**src/rtl/zm_deser_pkg.sv**
```systemverilog
// Shared constants and sizing helpers for the Z-Modem symbol deserializer.
package zm_deser_pkg;

    localparam int unsigned ZM_SYM_W   = 2;
    localparam int unsigned ZM_BLOCK_W = 128;

    // Where the first symbol of a block lands.
    typedef enum logic {
        ORDER_LSB_FIRST = 1'b0,
        ORDER_MSB_FIRST = 1'b1
    } sym_order_e;

    // Number of symbols that make up one cipher block.
    function automatic int unsigned syms_per_block(input int unsigned block_w,
                                                   input int unsigned sym_w);
        return block_w / sym_w;
    endfunction

    // Bits needed to hold the values 0..n-1 (at least one bit).
    function automatic int unsigned cnt_w(input int unsigned n);
        return (n > 1) ? $clog2(n) : 1;
    endfunction

endpackage

```
**src/rtl/symbol_deserializer_fifo_if.sv**
```systemverilog
// Symbol intake and cipher-block output bundle of the deserializer.
interface symbol_deserializer_fifo_if
    import zm_deser_pkg::*;
#(
    parameter int unsigned SYM_W     = ZM_SYM_W,
    parameter int unsigned BLOCK_W   = ZM_BLOCK_W,
    parameter int unsigned OUT_DEPTH = 2
) ();

    localparam int unsigned SYMS  = syms_per_block(BLOCK_W, SYM_W);
    localparam int unsigned CNT_W = cnt_w(SYMS);
    localparam int unsigned LVL_W = cnt_w(OUT_DEPTH + 1);

    logic [SYM_W-1:0]   symbol_in;
    logic               symbol_valid;
    logic               symbol_ready;
    logic               frame_sync;
    logic [BLOCK_W-1:0] cipher_block;
    logic               block_valid;
    logic               dec_ready;
    logic [CNT_W-1:0]   sym_count;
    logic [LVL_W-1:0]   fifo_level;
    logic               sync_drop;

    // Deserializer side.
    modport slave (
        input  symbol_in, symbol_valid, frame_sync, dec_ready,
        output symbol_ready, cipher_block, block_valid, sym_count, fifo_level, sync_drop
    );

    // Demodulator / decryptor side.
    modport master (
        output symbol_in, symbol_valid, frame_sync, dec_ready,
        input  symbol_ready, cipher_block, block_valid, sym_count, fifo_level, sync_drop
    );

endinterface

```
**src/rtl/zm_block_fifo.sv**
```systemverilog
// Synchronous block FIFO with a registered head word (first-word-fall-through).
module zm_block_fifo
    import zm_deser_pkg::*;
#(
    parameter int unsigned WIDTH = ZM_BLOCK_W,
    parameter int unsigned DEPTH = 2
) (
    input  logic                          clk,
    input  logic                          reset,
    input  logic                          push,
    input  logic [WIDTH-1:0]              push_data,
    input  logic                          pop,
    output logic [WIDTH-1:0]              head_data,
    output logic                          full,
    output logic                          empty,
    output logic [cnt_w(DEPTH + 1)-1:0]   level
);

    localparam int unsigned PTR_W = cnt_w(DEPTH);
    localparam int unsigned LVL_W = cnt_w(DEPTH + 1);

    logic [WIDTH-1:0] mem [DEPTH];
    logic [PTR_W-1:0] wr_ptr, wr_ptr_next;
    logic [PTR_W-1:0] rd_ptr, rd_ptr_next;
    logic [LVL_W-1:0] level_next;
    logic [WIDTH-1:0] head_next;
    logic             wr_en, rd_en;

    // Pointers wrap at DEPTH-1, so non-power-of-two depths stay correct too.
    function automatic logic [PTR_W-1:0] next_ptr(input logic [PTR_W-1:0] p);
        return (p == PTR_W'(DEPTH - 1)) ? '0 : p + PTR_W'(1);
    endfunction

    // Next pointers, level and head word.
    always_comb begin
        wr_en       = push && !full;
        rd_en       = pop && !empty;
        wr_ptr_next = wr_en ? next_ptr(wr_ptr) : wr_ptr;
        rd_ptr_next = rd_en ? next_ptr(rd_ptr) : rd_ptr;
        level_next  = level;
        head_next   = head_data;
        if (wr_en && !rd_en) begin
            level_next = level + LVL_W'(1);
        end else if (!wr_en && rd_en) begin
            level_next = level - LVL_W'(1);
        end
        // Incoming word becomes the head when it is (or is about to be) the only entry.
        if (wr_en && (empty || (rd_en && level == LVL_W'(1)))) begin
            head_next = push_data;
        end else if (rd_en && level > LVL_W'(1)) begin
            head_next = mem[rd_ptr_next];
        end
    end

    // Storage array; contents need no reset.
    always_ff @(posedge clk) begin
        if (wr_en) begin
            mem[wr_ptr] <= push_data;
        end
    end

    // Control state and registered status outputs.
    always_ff @(posedge clk) begin
        if (reset) begin
            wr_ptr    <= '0;
            rd_ptr    <= '0;
            level     <= '0;
            head_data <= '0;
            empty     <= 1'b1;
            full      <= 1'b0;
        end else begin
            wr_ptr    <= wr_ptr_next;
            rd_ptr    <= rd_ptr_next;
            level     <= level_next;
            head_data <= head_next;
            empty     <= (level_next == '0);
            full      <= (level_next == LVL_W'(DEPTH));
        end
    end

endmodule

```
**src/rtl/symbol_deserializer_fifo.sv**
```systemverilog
// Packs demodulated symbols into cipher blocks and queues them for the decryptor.
module symbol_deserializer_fifo
    import zm_deser_pkg::*;
#(
    parameter int unsigned SYM_W     = ZM_SYM_W,
    parameter int unsigned BLOCK_W   = ZM_BLOCK_W,
    parameter int unsigned OUT_DEPTH = 2,
    parameter bit          MSB_FIRST = 1'b1
) (
    input logic                        clk,
    input logic                        reset,
    symbol_deserializer_fifo_if.slave  bus
);

    localparam int unsigned SYMS      = syms_per_block(BLOCK_W, SYM_W);
    localparam int unsigned CNT_W     = cnt_w(SYMS);
    localparam logic [CNT_W-1:0] LAST = CNT_W'(SYMS - 1);
    localparam bit          MSB_ORDER = (sym_order_e'(MSB_FIRST) == ORDER_MSB_FIRST);

    if ((BLOCK_W % SYM_W) != 0 || SYMS < 2) begin : g_bad_width
        $error("BLOCK_W must be a multiple of SYM_W holding at least two symbols");
    end
    if (OUT_DEPTH < 1 || (OUT_DEPTH & (OUT_DEPTH - 1)) != 0) begin : g_bad_depth
        $error("OUT_DEPTH must be a power of two, at least 1");
    end

    logic [BLOCK_W-1:0] shift_reg, shift_base, shift_next;
    logic [CNT_W-1:0]   count_q, count_base, count_next;
    logic               drop_q, drop_next;
    logic               ready, accept, push, pop;
    logic               fifo_full, fifo_empty;

    // Only registered state decides readiness: stall only when the last symbol has nowhere to go.
    assign ready  = (count_q != LAST) || !fifo_full;
    assign accept = bus.symbol_valid && ready;
    assign pop    = !fifo_empty && bus.dec_ready;

    // Assembly, symbol count and resync.
    always_comb begin
        shift_base = shift_reg;
        count_base = count_q;
        drop_next  = 1'b0;
        push       = 1'b0;
        if (bus.frame_sync) begin
            shift_base = '0;
            count_base = '0;
            drop_next  = (count_q != '0);
        end
        shift_next = shift_base;
        count_next = count_base;
        if (accept) begin
            if (MSB_ORDER) begin
                shift_next = {shift_base[BLOCK_W-SYM_W-1:0], bus.symbol_in};
            end else begin
                shift_next = {bus.symbol_in, shift_base[BLOCK_W-1:SYM_W]};
            end
            if (count_base == LAST) begin
                push       = 1'b1;
                count_next = '0;
            end else begin
                count_next = count_base + CNT_W'(1);
            end
        end
    end

    // Assembly register, counter and drop pulse.
    always_ff @(posedge clk) begin
        if (reset) begin
            shift_reg <= '0;
            count_q   <= '0;
            drop_q    <= 1'b0;
        end else begin
            shift_reg <= shift_next;
            count_q   <= count_next;
            drop_q    <= drop_next;
        end
    end

    // Completed blocks go straight into the output queue.
    zm_block_fifo #(
        .WIDTH (BLOCK_W),
        .DEPTH (OUT_DEPTH)
    ) u_fifo (
        .clk       (clk),
        .reset     (reset),
        .push      (push),
        .push_data (shift_next),
        .pop       (pop),
        .head_data (bus.cipher_block),
        .full      (fifo_full),
        .empty     (fifo_empty),
        .level     (bus.fifo_level)
    );

    assign bus.symbol_ready = ready;
    assign bus.block_valid  = !fifo_empty;
    assign bus.sym_count    = count_q;
    assign bus.sync_drop    = drop_q;

endmodule
```
**src/flat_wrapper.sv**
```systemverilog
// flat-port wrapper written by rule: the top's interface ports become plain ports
module symbol_deserializer_fifo_flat import zm_deser_pkg::*;
#(
    parameter int unsigned SYM_W     = ZM_SYM_W,
    parameter int unsigned BLOCK_W   = ZM_BLOCK_W,
    parameter int unsigned OUT_DEPTH = 2,
    parameter bit          MSB_FIRST = 1'b1
)
  (clk, reset, bus_symbol_in, bus_symbol_valid, bus_frame_sync, bus_dec_ready, bus_symbol_ready, bus_cipher_block, bus_block_valid, bus_sym_count, bus_fifo_level, bus_sync_drop);
  symbol_deserializer_fifo_if #(.SYM_W(SYM_W), .BLOCK_W(BLOCK_W), .OUT_DEPTH(OUT_DEPTH)) bus_i ();
  input logic clk;
  input logic reset;
  input wire logic [$bits(bus_i.symbol_in)-1:0] bus_symbol_in;
  input wire logic [$bits(bus_i.symbol_valid)-1:0] bus_symbol_valid;
  input wire logic [$bits(bus_i.frame_sync)-1:0] bus_frame_sync;
  input wire logic [$bits(bus_i.dec_ready)-1:0] bus_dec_ready;
  output wire logic [$bits(bus_i.symbol_ready)-1:0] bus_symbol_ready;
  output wire logic [$bits(bus_i.cipher_block)-1:0] bus_cipher_block;
  output wire logic [$bits(bus_i.block_valid)-1:0] bus_block_valid;
  output wire logic [$bits(bus_i.sym_count)-1:0] bus_sym_count;
  output wire logic [$bits(bus_i.fifo_level)-1:0] bus_fifo_level;
  output wire logic [$bits(bus_i.sync_drop)-1:0] bus_sync_drop;
  assign bus_i.symbol_in = bus_symbol_in;
  assign bus_i.symbol_valid = bus_symbol_valid;
  assign bus_i.frame_sync = bus_frame_sync;
  assign bus_i.dec_ready = bus_dec_ready;
  assign bus_symbol_ready = bus_i.symbol_ready;
  assign bus_cipher_block = bus_i.cipher_block;
  assign bus_block_valid = bus_i.block_valid;
  assign bus_sym_count = bus_i.sym_count;
  assign bus_fifo_level = bus_i.fifo_level;
  assign bus_sync_drop = bus_i.sync_drop;
  symbol_deserializer_fifo #(.SYM_W(SYM_W), .BLOCK_W(BLOCK_W), .OUT_DEPTH(OUT_DEPTH), .MSB_FIRST(MSB_FIRST)) u_core (.clk(clk), .reset(reset), .bus(bus_i));
endmodule
```
**config.mk**
```make
export PLATFORM = ihp-sg13g2
export DESIGN_NAME = symbol_deserializer_fifo_flat
export DESIGN_NICKNAME = d
export VERILOG_FILES = /design/src/rtl/zm_deser_pkg.sv /design/src/rtl/symbol_deserializer_fifo_if.sv /design/src/rtl/zm_block_fifo.sv /design/src/rtl/symbol_deserializer_fifo.sv /design/src/flat_wrapper.sv
export SDC_FILE = /design/constraint.sdc
export NUM_CORES = 1
export LEC_CHECK = 0
export BUFFER_PORTS_ARGS = -buffer_cell sg13g2_buf_2
export CORE_MARGIN = 20
export CORE_UTILIZATION = 28
export CTS_BUF_LIST = sg13g2_buf_4 sg13g2_buf_8
export CTS_CLUSTER_DIAMETER = 80
export CTS_CLUSTER_SIZE = 8
export DETAILED_ROUTE_END_ITERATION = 10
export GPL_TIMING_DRIVEN = 0
export PLACE_DENSITY = 0.5
export SLEW_MARGIN = 10
export SYNTH_ARGS = -nofsm -noshare
export SYNTH_HDL_FRONTEND = slang
export SYNTH_HIERARCHICAL = 1
export SYNTH_SLANG_ARGS = --single-unit
```
**constraint.sdc**
```tcl
create_clock -name clk -period 3.34 [get_ports clk]
set_clock_uncertainty 0.05 [all_clocks]
set_input_delay 0.334 -clock clk [delete_from_list [all_inputs] [get_ports clk]]
set_output_delay 0.334 -clock clk [all_outputs]
set_load 0.01 [all_outputs]
```
==> reports/results.ini, run 1 <==
[clock_tree]
clock-sinks = 525
numCtsBuffers = 90
cts_buffer_depth = 3
clk_pin_slew_ns = 0.03
cts_tree = built
h-tree-depth = 4
root_buffer = buf_8
clk_latency_ns = 0.39

[yosys]
synth_top_area_share = 0.545
postSynthAreaPerCell_um2 = 22.8
synth_top_cell_by_area = dfrbpq_1
synth_area_leaders = dfrbpq_1, mux2_1, mux2_2
synthCells = 2072
synth_cell_types = 31
ys_ff_latch = 525
synthesis.area_mm2 = 0.0472
ys_warn_count = 5
ys_seq_area_frac = 0.545

[grt]
grt_pass1_vias = 18751
grt_overflow_total = 0
grt_max_degree = 17
track_usage = 0.0625
antenna_found_initial = 0
grt_pass1_wl_um = 145000

[die]
core_area_mm2 = 0.166
initial_core_util = 0.284
die-area_mm2 = 0.203
row_count = 107
nWellTaps = 0
die_h_um = 450
ios = 146
die_w_um = 450

[placement]
place_congestion = 0.480
post-place-cells = 2905
hpwlAfterDp_um = 75600
io_buffers = 142
preCtsSetupSlack_ns = -0.0464

[pwr]
p_per_area_mw_per_mm2 = 230
leakage_nw = 7160
total_power_w = 0.0129
irDropWorstVdd_v = 0.00343

[worst_hold_path]
hold_class = in2reg

[route]
ant_nets = 0
vias_per_cell = 5.56
wl_um = 98300
dr_total_vias = 16806
wl_metal2_um = 53400
dr_wl_metal4_um = 787
remaining_drc_errors = 0
avgRoutedWirePerCell_um = 32.5
drtIter0Drc = 492
dr_wl_metal3_um = 44200
firstDrtPassIters = 4

[run_status]
violations = fanout limit
outcome = complete, but fails checks

[cells_and_area]
stdcell_count = 3022
fillers = 10555
antenna_cells = 0
drive_above_1_share = 0.198
multi_input_comb_area_mm2 = 0.0185
seqCellArea_mm2 = 0.0257
fin_nets = 3005
largest_reg_flops = 256
syn2layout_area_growth_pct = 18.7

[sta]
relSlewSlack = 0.691
period_needed_ns = 2.84
hold_viol_final = 0
worst_slack_ns = 0.503
fin_crit_sh = 0.850
worstMarginPinSlew_ns = 0.775
setup_viol = 0
fmax_mhz = 352
drv_slew = 0
drv_fanout = 1
rsz0062_at_grt = no

[setup_path]
crit_slowest_cell = buf_1
crit_required_ns = 3.56
crit_buf_inv = 6
path_class = reg2reg
endpoint_kind = flip-flop
critPathArrivalTime_ns = 3.06
crit_path_start_kind = flip-flop
max_stage_delay_ns = 0.58
cp_cell_sequence = buf_8 > nand3_1 > o21ai_1 > buf_4 > buf_16 > buf_1 > buf_16 > buf_1 > mux2_2 > nor2b_2 > nand3b_1 > o21ai_1 > a21o_1
crit_path_max_fanout = 8
critPathTopFamily = buffers and inverters

[run]
cap_viol_max_count = 0

-- where the power goes --
group | internal (W) | total, W | switching (W)
Sequential | 0.00850 | 0.00850 | 0.00000195
Combinational | 0.000149 | 0.000340 | 0.000191
Clock | 0.00225 | 0.00402 | 0.00176
Total | 0.0109 | 0.0129 | 0.00195
-- cell families (layout without fill, tap and decap cells) --
family,after synthesis,after routing,share of synthesized area
other cells,2,525,0.000308
flops,525,525,0.545
simple gates,562,562,0.126
buf+inv,193,620,0.0629
mux,513,513,0.201
compound gates,271,271,0.0623
xor+xnor,6,6,0.00185
-- Yosys cell counts --
cell type,n
buf_16,26
and3_1,2
buf_2,61
nand3b_1,130
mux2_1,412
nand3_1,134
and2_1,127
o21ai_1,131
xor2_1,1
xnor2_1,5
dfrbpq_1,525
nor4_1,3
nand2_1,2
buf_4,40
nor2_1,12
nand2b_1,4
and4_1,1
buf_1,53
buf_8,11
tiehi,2
nor3_1,5
nor2b_2,102
a221oi_1,1
or2_2,1
nor2b_1,35
or2_1,1
a21o_1,131
nand4_1,3
inv_1,2
a21oi_1,8
mux2_2,101
-- repair_timing --
action                                  in CTS  in global routing
setup buffers                                0                  0
resized for setup                            0                  1
hold buffers                                 0                  1
endpoints found under the setup margin       0                 45
endpoints found under the hold margin        0                  4
-- final cells by class --
type | count | area share
Buffer | 191 | 0.0528
Sequential cell | 525 | 0.459
Tie cell | 525 | 0.0680
Clock buffer | 101 | 0.0425
Multi-Input combinational cell | 1352 | 0.330
Clock inverter | 15 | 0.00246
Timing Repair Buffer | 311 | 0.0451
Inverter | 2 | 0.000194
-- per-layer routing --
metal / track usage / share of wire
Metal2: 0.151 / 0.54
Metal3: 0.103 / 0.45
Metal4: 0.000267 / 0.0080
Metal5: 0 / 0
-- metrics by stage --
stage	hold WS, ns	utilization	setup TNS (ns)	instance area, µm²
final	0.160	0.338	0	56000
after CTS	0.0122	0.338	0	56000
after global routing	0.0741	0.338	0	56000
after floorplan	0.249	-	0	51000
after detailed placement	0.252	0.322	-0.482	53500
after global placement	0.247	0.315	0	52200
-- worst register-to-register path, delay by kind of cell (launching register included) --
family,cells,stage delay (ns)
buffers and inverters,6,1.40
AOI/OAI and AO/OA,3,0.49
and+or+nand+nor,3,0.34
DFF,1,0.26
muxes,1,0.18
-- layout by cell type (no fill, tap or decap), types with 112 or more instances in the layout --
cell type and n:
buf_2 204, and2_1 127, tiehi 525, nand3b_1 130, o21ai_1 131, mux2_1 412
nand3_1 134, buf_8 112, buf_1 220, dfrbpq_1 525, a21o_1 131
-- worst paths after layout --
path	startpoint	endpoint	depth (start not counted)	slack (ns)
worst max-delay path	u_core/bus.sym_count[0]$_SDFF_PP0_	u_core/u_fifo/head_data[70]$_SDFFE_PP0P_	13	0.50
worst min-delay path	bus_symbol_valid	u_core/bus.sym_count[0]$_SDFF_PP0_	3	0.16
worst max register to register	u_core/bus.sym_count[0]$_SDFF_PP0_	u_core/u_fifo/head_data[70]$_SDFFE_PP0P_	13	0.50
worst min register to register	u_core/u_fifo/head_data[21]$_SDFFE_PP0P_	u_core/u_fifo/head_data[21]$_SDFFE_PP0P_	1	0.26
(Power assumes the default switching activity.)
==> inputs of run 2 (changes only) <==
Settings changed: ABC_AREA set to 1, PLACE_DENSITY 0.5 to 0.52.
Clock period 3.34 ns to 2.38 ns, I/O delays scaled along.
==> run 2 against run 1 <==
The flow still finishes with violations (fanout limit). Sequential power rose by 40%. Clock power rose by 40%. Via count is 33% higher. Critical endpoint is now u_core/bus.sym_count[3]$_SDFF_PP0_. Flip-flop and latch count did not move. Area after synthesis increased by 9.3%. Final area increased by 9.1%. Largest power group unchanged. Hold slack lost 0.079 ns. Synthesized cell count rose by 52%. Largest cell class unchanged. Register-to-register slack worse by 0.42 ns.
==> reports/results.ini, run 2 <==
[run_status]
outcome = complete, but fails checks  ; unchanged
violations = fanout limit  ; unchanged

[worst_hold_path]
hold_path_depth = 4  ; was 3
hold_class = in2reg  ; unchanged
min_from = bus_symbol_in[0]  ; was bus_symbol_valid
min_to = u_core/shift_reg[0]$_SDFF_PP0_  ; was u_core/bus.sym_count[0]$_SDFF_PP0_

[route]
firstDrtPassIters = 4  ; unchanged
dr_wl_metal4_um = 1730  ; was 787 µm
wl_um = 125000  ; was 98300 µm
remaining_drc_errors = 0  ; unchanged
dr_total_vias = 22271  ; was 16806
vias_per_cell = 5.33  ; was 5.56
dr_wl_metal3_um = 57700  ; was 44200 µm
avgRoutedWirePerCell_um = 29.9  ; was 32.5 µm
wl_metal2_um = 65500  ; was 53400 µm
ant_nets = 0  ; unchanged
drtIter0Drc = 907  ; was 492

[sta]
drv_slew = 0  ; unchanged
hold_viol_final = 0  ; unchanged
worst_slack_ns = 0.0832  ; was 0.503 ns
fin_tns_setup_ns = 0  ; unchanged
period_needed_ns = 2.30  ; was 2.84 ns
whs_ns = 0.0807  ; was 0.160 ns
fmax_mhz = 435  ; was 352 MHz
fin_crit_sh = 0.965  ; was 0.850
worstMarginPinSlew_ns = 0.534  ; was 0.775 ns
relSlewSlack = 0.787  ; was 0.691
setup_viol = 0  ; unchanged
drv_fanout = 1  ; unchanged

[yosys]
yosys-top-cells-count = nand2_1, dfrbpq_1, nand3_1  ; was dfrbpq_1, mux2_1, nand3_1
yosys_most_used_dff = dfrbpq_1  ; unchanged
ys_warn_count = 5  ; unchanged
synth-simple-area-share = 0.295  ; was 0.126
synthesis.area_mm2 = 0.0515  ; was 0.0472 mm²
synth_top_cell_by_area = dfrbpq_1  ; unchanged
synth_cell_types = 29  ; was 31
synthCells = 3151  ; was 2072
postSynthAreaPerCell_um2 = 16.4  ; was 22.8 µm²
synth_xor_xnor_area_share = 0.000282  ; was 0.00185
synth_area_leaders = dfrbpq_1, nand2_1, nor2_2  ; was dfrbpq_1, mux2_1, mux2_2
post_synth_mux_area_share = 0  ; was 0.201
synth.most_common_cell = nand2_1  ; was dfrbpq_1
ys_seq_area_frac = 0.499  ; was 0.545
synth_comb_area_leader = simple AND/OR/NAND/NOR gates  ; was multiplexers
synth_compound_area_frac = 0.103  ; was 0.0623
ys_ff_latch = 525  ; unchanged
synth_top_area_share = 0.499  ; was 0.545

[cells_and_area]
multi_input_comb_area_mm2 = 0.0205  ; was 0.0185 mm²
syn2layout_area_growth_pct = 18.6  ; was 18.7%
largest_reg_flops = 256  ; unchanged
antenna_cells = 0  ; unchanged
layout_commonest_cell = nand2_1
fillers = 11982  ; was 10555
seqCellArea_mm2 = 0.0257  ; about the same
drive_above_1_share = 0.261  ; was 0.198
postLayoutCoreUtil = 0.337  ; was 0.338
fin_nets = 4159  ; was 3005
layout_common_cells = nand2_1, tiehi, dfrbpq_1  ; was dfrbpq_1, tiehi, mux2_1

[clock_tree]
clock-sinks = 525  ; unchanged
cts_tree = built  ; unchanged
root_buffer = buf_8  ; unchanged
numCtsBuffers = 87  ; was 90
cts_buffer_depth = 3  ; unchanged
clk_pin_slew_ns = 0.03  ; about the same
h-tree-depth = 4  ; unchanged
clk_latency_ns = 0.39  ; about the same

[setup_path]
crit_path_frequent_cell = buf_1
timing.rr.start = u_core/bus.sym_count[3]$_SDFF_PP0_  ; was u_core/bus.sym_count[0]$_SDFF_PP0_
reg2reg_depth = 27  ; was 13
crit_path_start_kind = flip-flop  ; unchanged
rrSetupSlack_ns = 0.08  ; was 0.50 ns
endpoint_kind = flip-flop  ; unchanged
path_class = reg2reg  ; unchanged
critPathArrivalTime_ns = 2.49  ; was 3.06 ns
r2r_end = u_core/bus.sym_count[3]$_SDFF_PP0_  ; was u_core/u_fifo/head_data[70]$_SDFFE_PP0P_
crit_slowest_cell = dfrbpq_1  ; was buf_1
crit_required_ns = 2.57  ; was 3.56 ns
crit_path_max_fanout = 3  ; was 8
max_stage_delay_ns = 0.20  ; was 0.58 ns

[placement]
preCtsSetupSlack_ns = -0.789  ; was -0.0464 ns
hpwlAfterDp_um = 98300  ; was 75600 µm
place_congestion = 0.505  ; was 0.480
io_buffers = 144  ; was 142

[grt]
grt_max_degree = 17  ; unchanged
antenna_found_initial = 0  ; unchanged
grt_pass1_vias = 23437  ; was 18751
grt_pass1_wl_um = 180000  ; was 145000 µm
track_usage = 0.0725  ; was 0.0625
grt_overflow_total = 0  ; unchanged

[die]
core_area_mm2 = 0.181  ; was 0.166 mm²
row_count = 112  ; was 107
die_h_um = 469  ; was 450 µm
die-area_mm2 = 0.220  ; was 0.203 mm²
ios = 146  ; unchanged
initial_core_util = 0.284  ; about the same
die_w_um = 469  ; was 450 µm
nWellTaps = 0  ; unchanged

[run]
cap_viol_max_count = 0  ; unchanged

[pwr]
irDropWorstVdd_v = 0.00804  ; was 0.00343 V
p_per_area_mw_per_mm2 = 293  ; was 230 mW/mm²
leakage_nw = 7800  ; was 7160 nW

-- run 2: cell count changes after synthesis, sizes merged, moves of 4 or more --
cell    before  now
nand3      134  263
nand3b     130    0
nor2        12  386
nand2b       4  252
mux2       513    0
inv          2  147
a21oi        8  378
buf        191  234
xnor2        5    1
a21o       131    2
and2       127    2
nand2        2  803
nor2b      137   18
-- run 2: report_power, final --
part / internal (W) / switching, W
clock network: 0.00311 / 0.00249
logic: 0.0000789 / 0.000275
registers: 0.0119 / 0.00000179
total: 0.0151 / 0.00276
-- run 2: critical path: cells and delay by family (launching register included) --
kind / cells / cell delay [ns]
buffers and inverters: 21 / 1.35
and+or+nand+nor: 5 / 0.48
DFF: 1 / 0.20
AOI/OAI and AO/OA: 1 / 0.06
-- run 2: kinds of logic after synthesis --
logic type / count (synthesis)
and+or+nand+nor: 1732
DFF: 525
AOI/OAI and AO/OA: 510
buffers and inverters: 381
other: 2
xor gates and xnor gates: 1
-- run 2: worst max-delay path by stage --
stage | from | end | slack, ns | depth (start not counted)
floorplan | bus_frame_sync | u_core/u_fifo/head_data[126]$_SDFFE_PP0P_ | 0.74 | 18
global route | u_core/bus.sym_count[3]$_SDFF_PP0_ | u_core/bus.sym_count[3]$_SDFF_PP0_ | -0.11 | 27
global placement | bus_frame_sync | u_core/u_fifo/full$_SDFF_PP0_ | 0.06 | 16
finish | u_core/bus.sym_count[3]$_SDFF_PP0_ | u_core/bus.sym_count[3]$_SDFF_PP0_ | 0.08 | 27
detailed placement | bus_frame_sync | u_core/u_fifo/head_data[110]$_SDFFE_PP0P_ | -0.79 | 21
CTS | u_core/u_fifo/full$_SDFF_PP0_ | u_core/u_fifo/head_data[103]$_SDFFE_PP0P_ | 0.001 | 19
-- run 2: area by class of cell --
| class | count | share of cell area |
|---|---|---|
| Buffer | 234 | 0.0725 |
| Clock buffer | 100 | 0.0386 |
| Clock inverter | 13 | 0.00151 |
| Inverter | 147 | 0.0139 |
| Multi-Input combinational cell | 2243 | 0.336 |
| Sequential cell | 525 | 0.421 |
| Tie cell | 525 | 0.0624 |
| Timing Repair Buffer | 389 | 0.0542 |
-- run 2: metrics by stage --
step / std cells / cell area, µm² / power [W]
2_1_floorplan: 3674 / 55300 / 0.0123
3_3_place_gp: 3818 / 56600 / 0.0124
3_5_place_dp: 4040 / 58200 / 0.0124
4_1_cts: 4156 / 60800 / 0.0180
5_1_grt: 4176 / 61100 / 0.0183
6_report: 4176 / 61100 / 0.0179
-- run 2: what timing repair did --
item / in CTS / in global routing
setup buffers: 1 / 20
cloned: 0 / 0
setup endpoints to repair: 283 / 260
endpoints found under the hold margin: 3 / 0
hold buffers: 2 / 0
pin swaps: 1 / 2
resized for setup: 39 / 40
-- run 2: routing by layer --
metal	vias up	part of all wire	GRT usage
Metal4	2	0.014	0.000244
Metal3	236	0.46	0.123
Metal1	12037	-	-
Metal5	-	0.00018	0
Metal2	9996	0.52	0.170
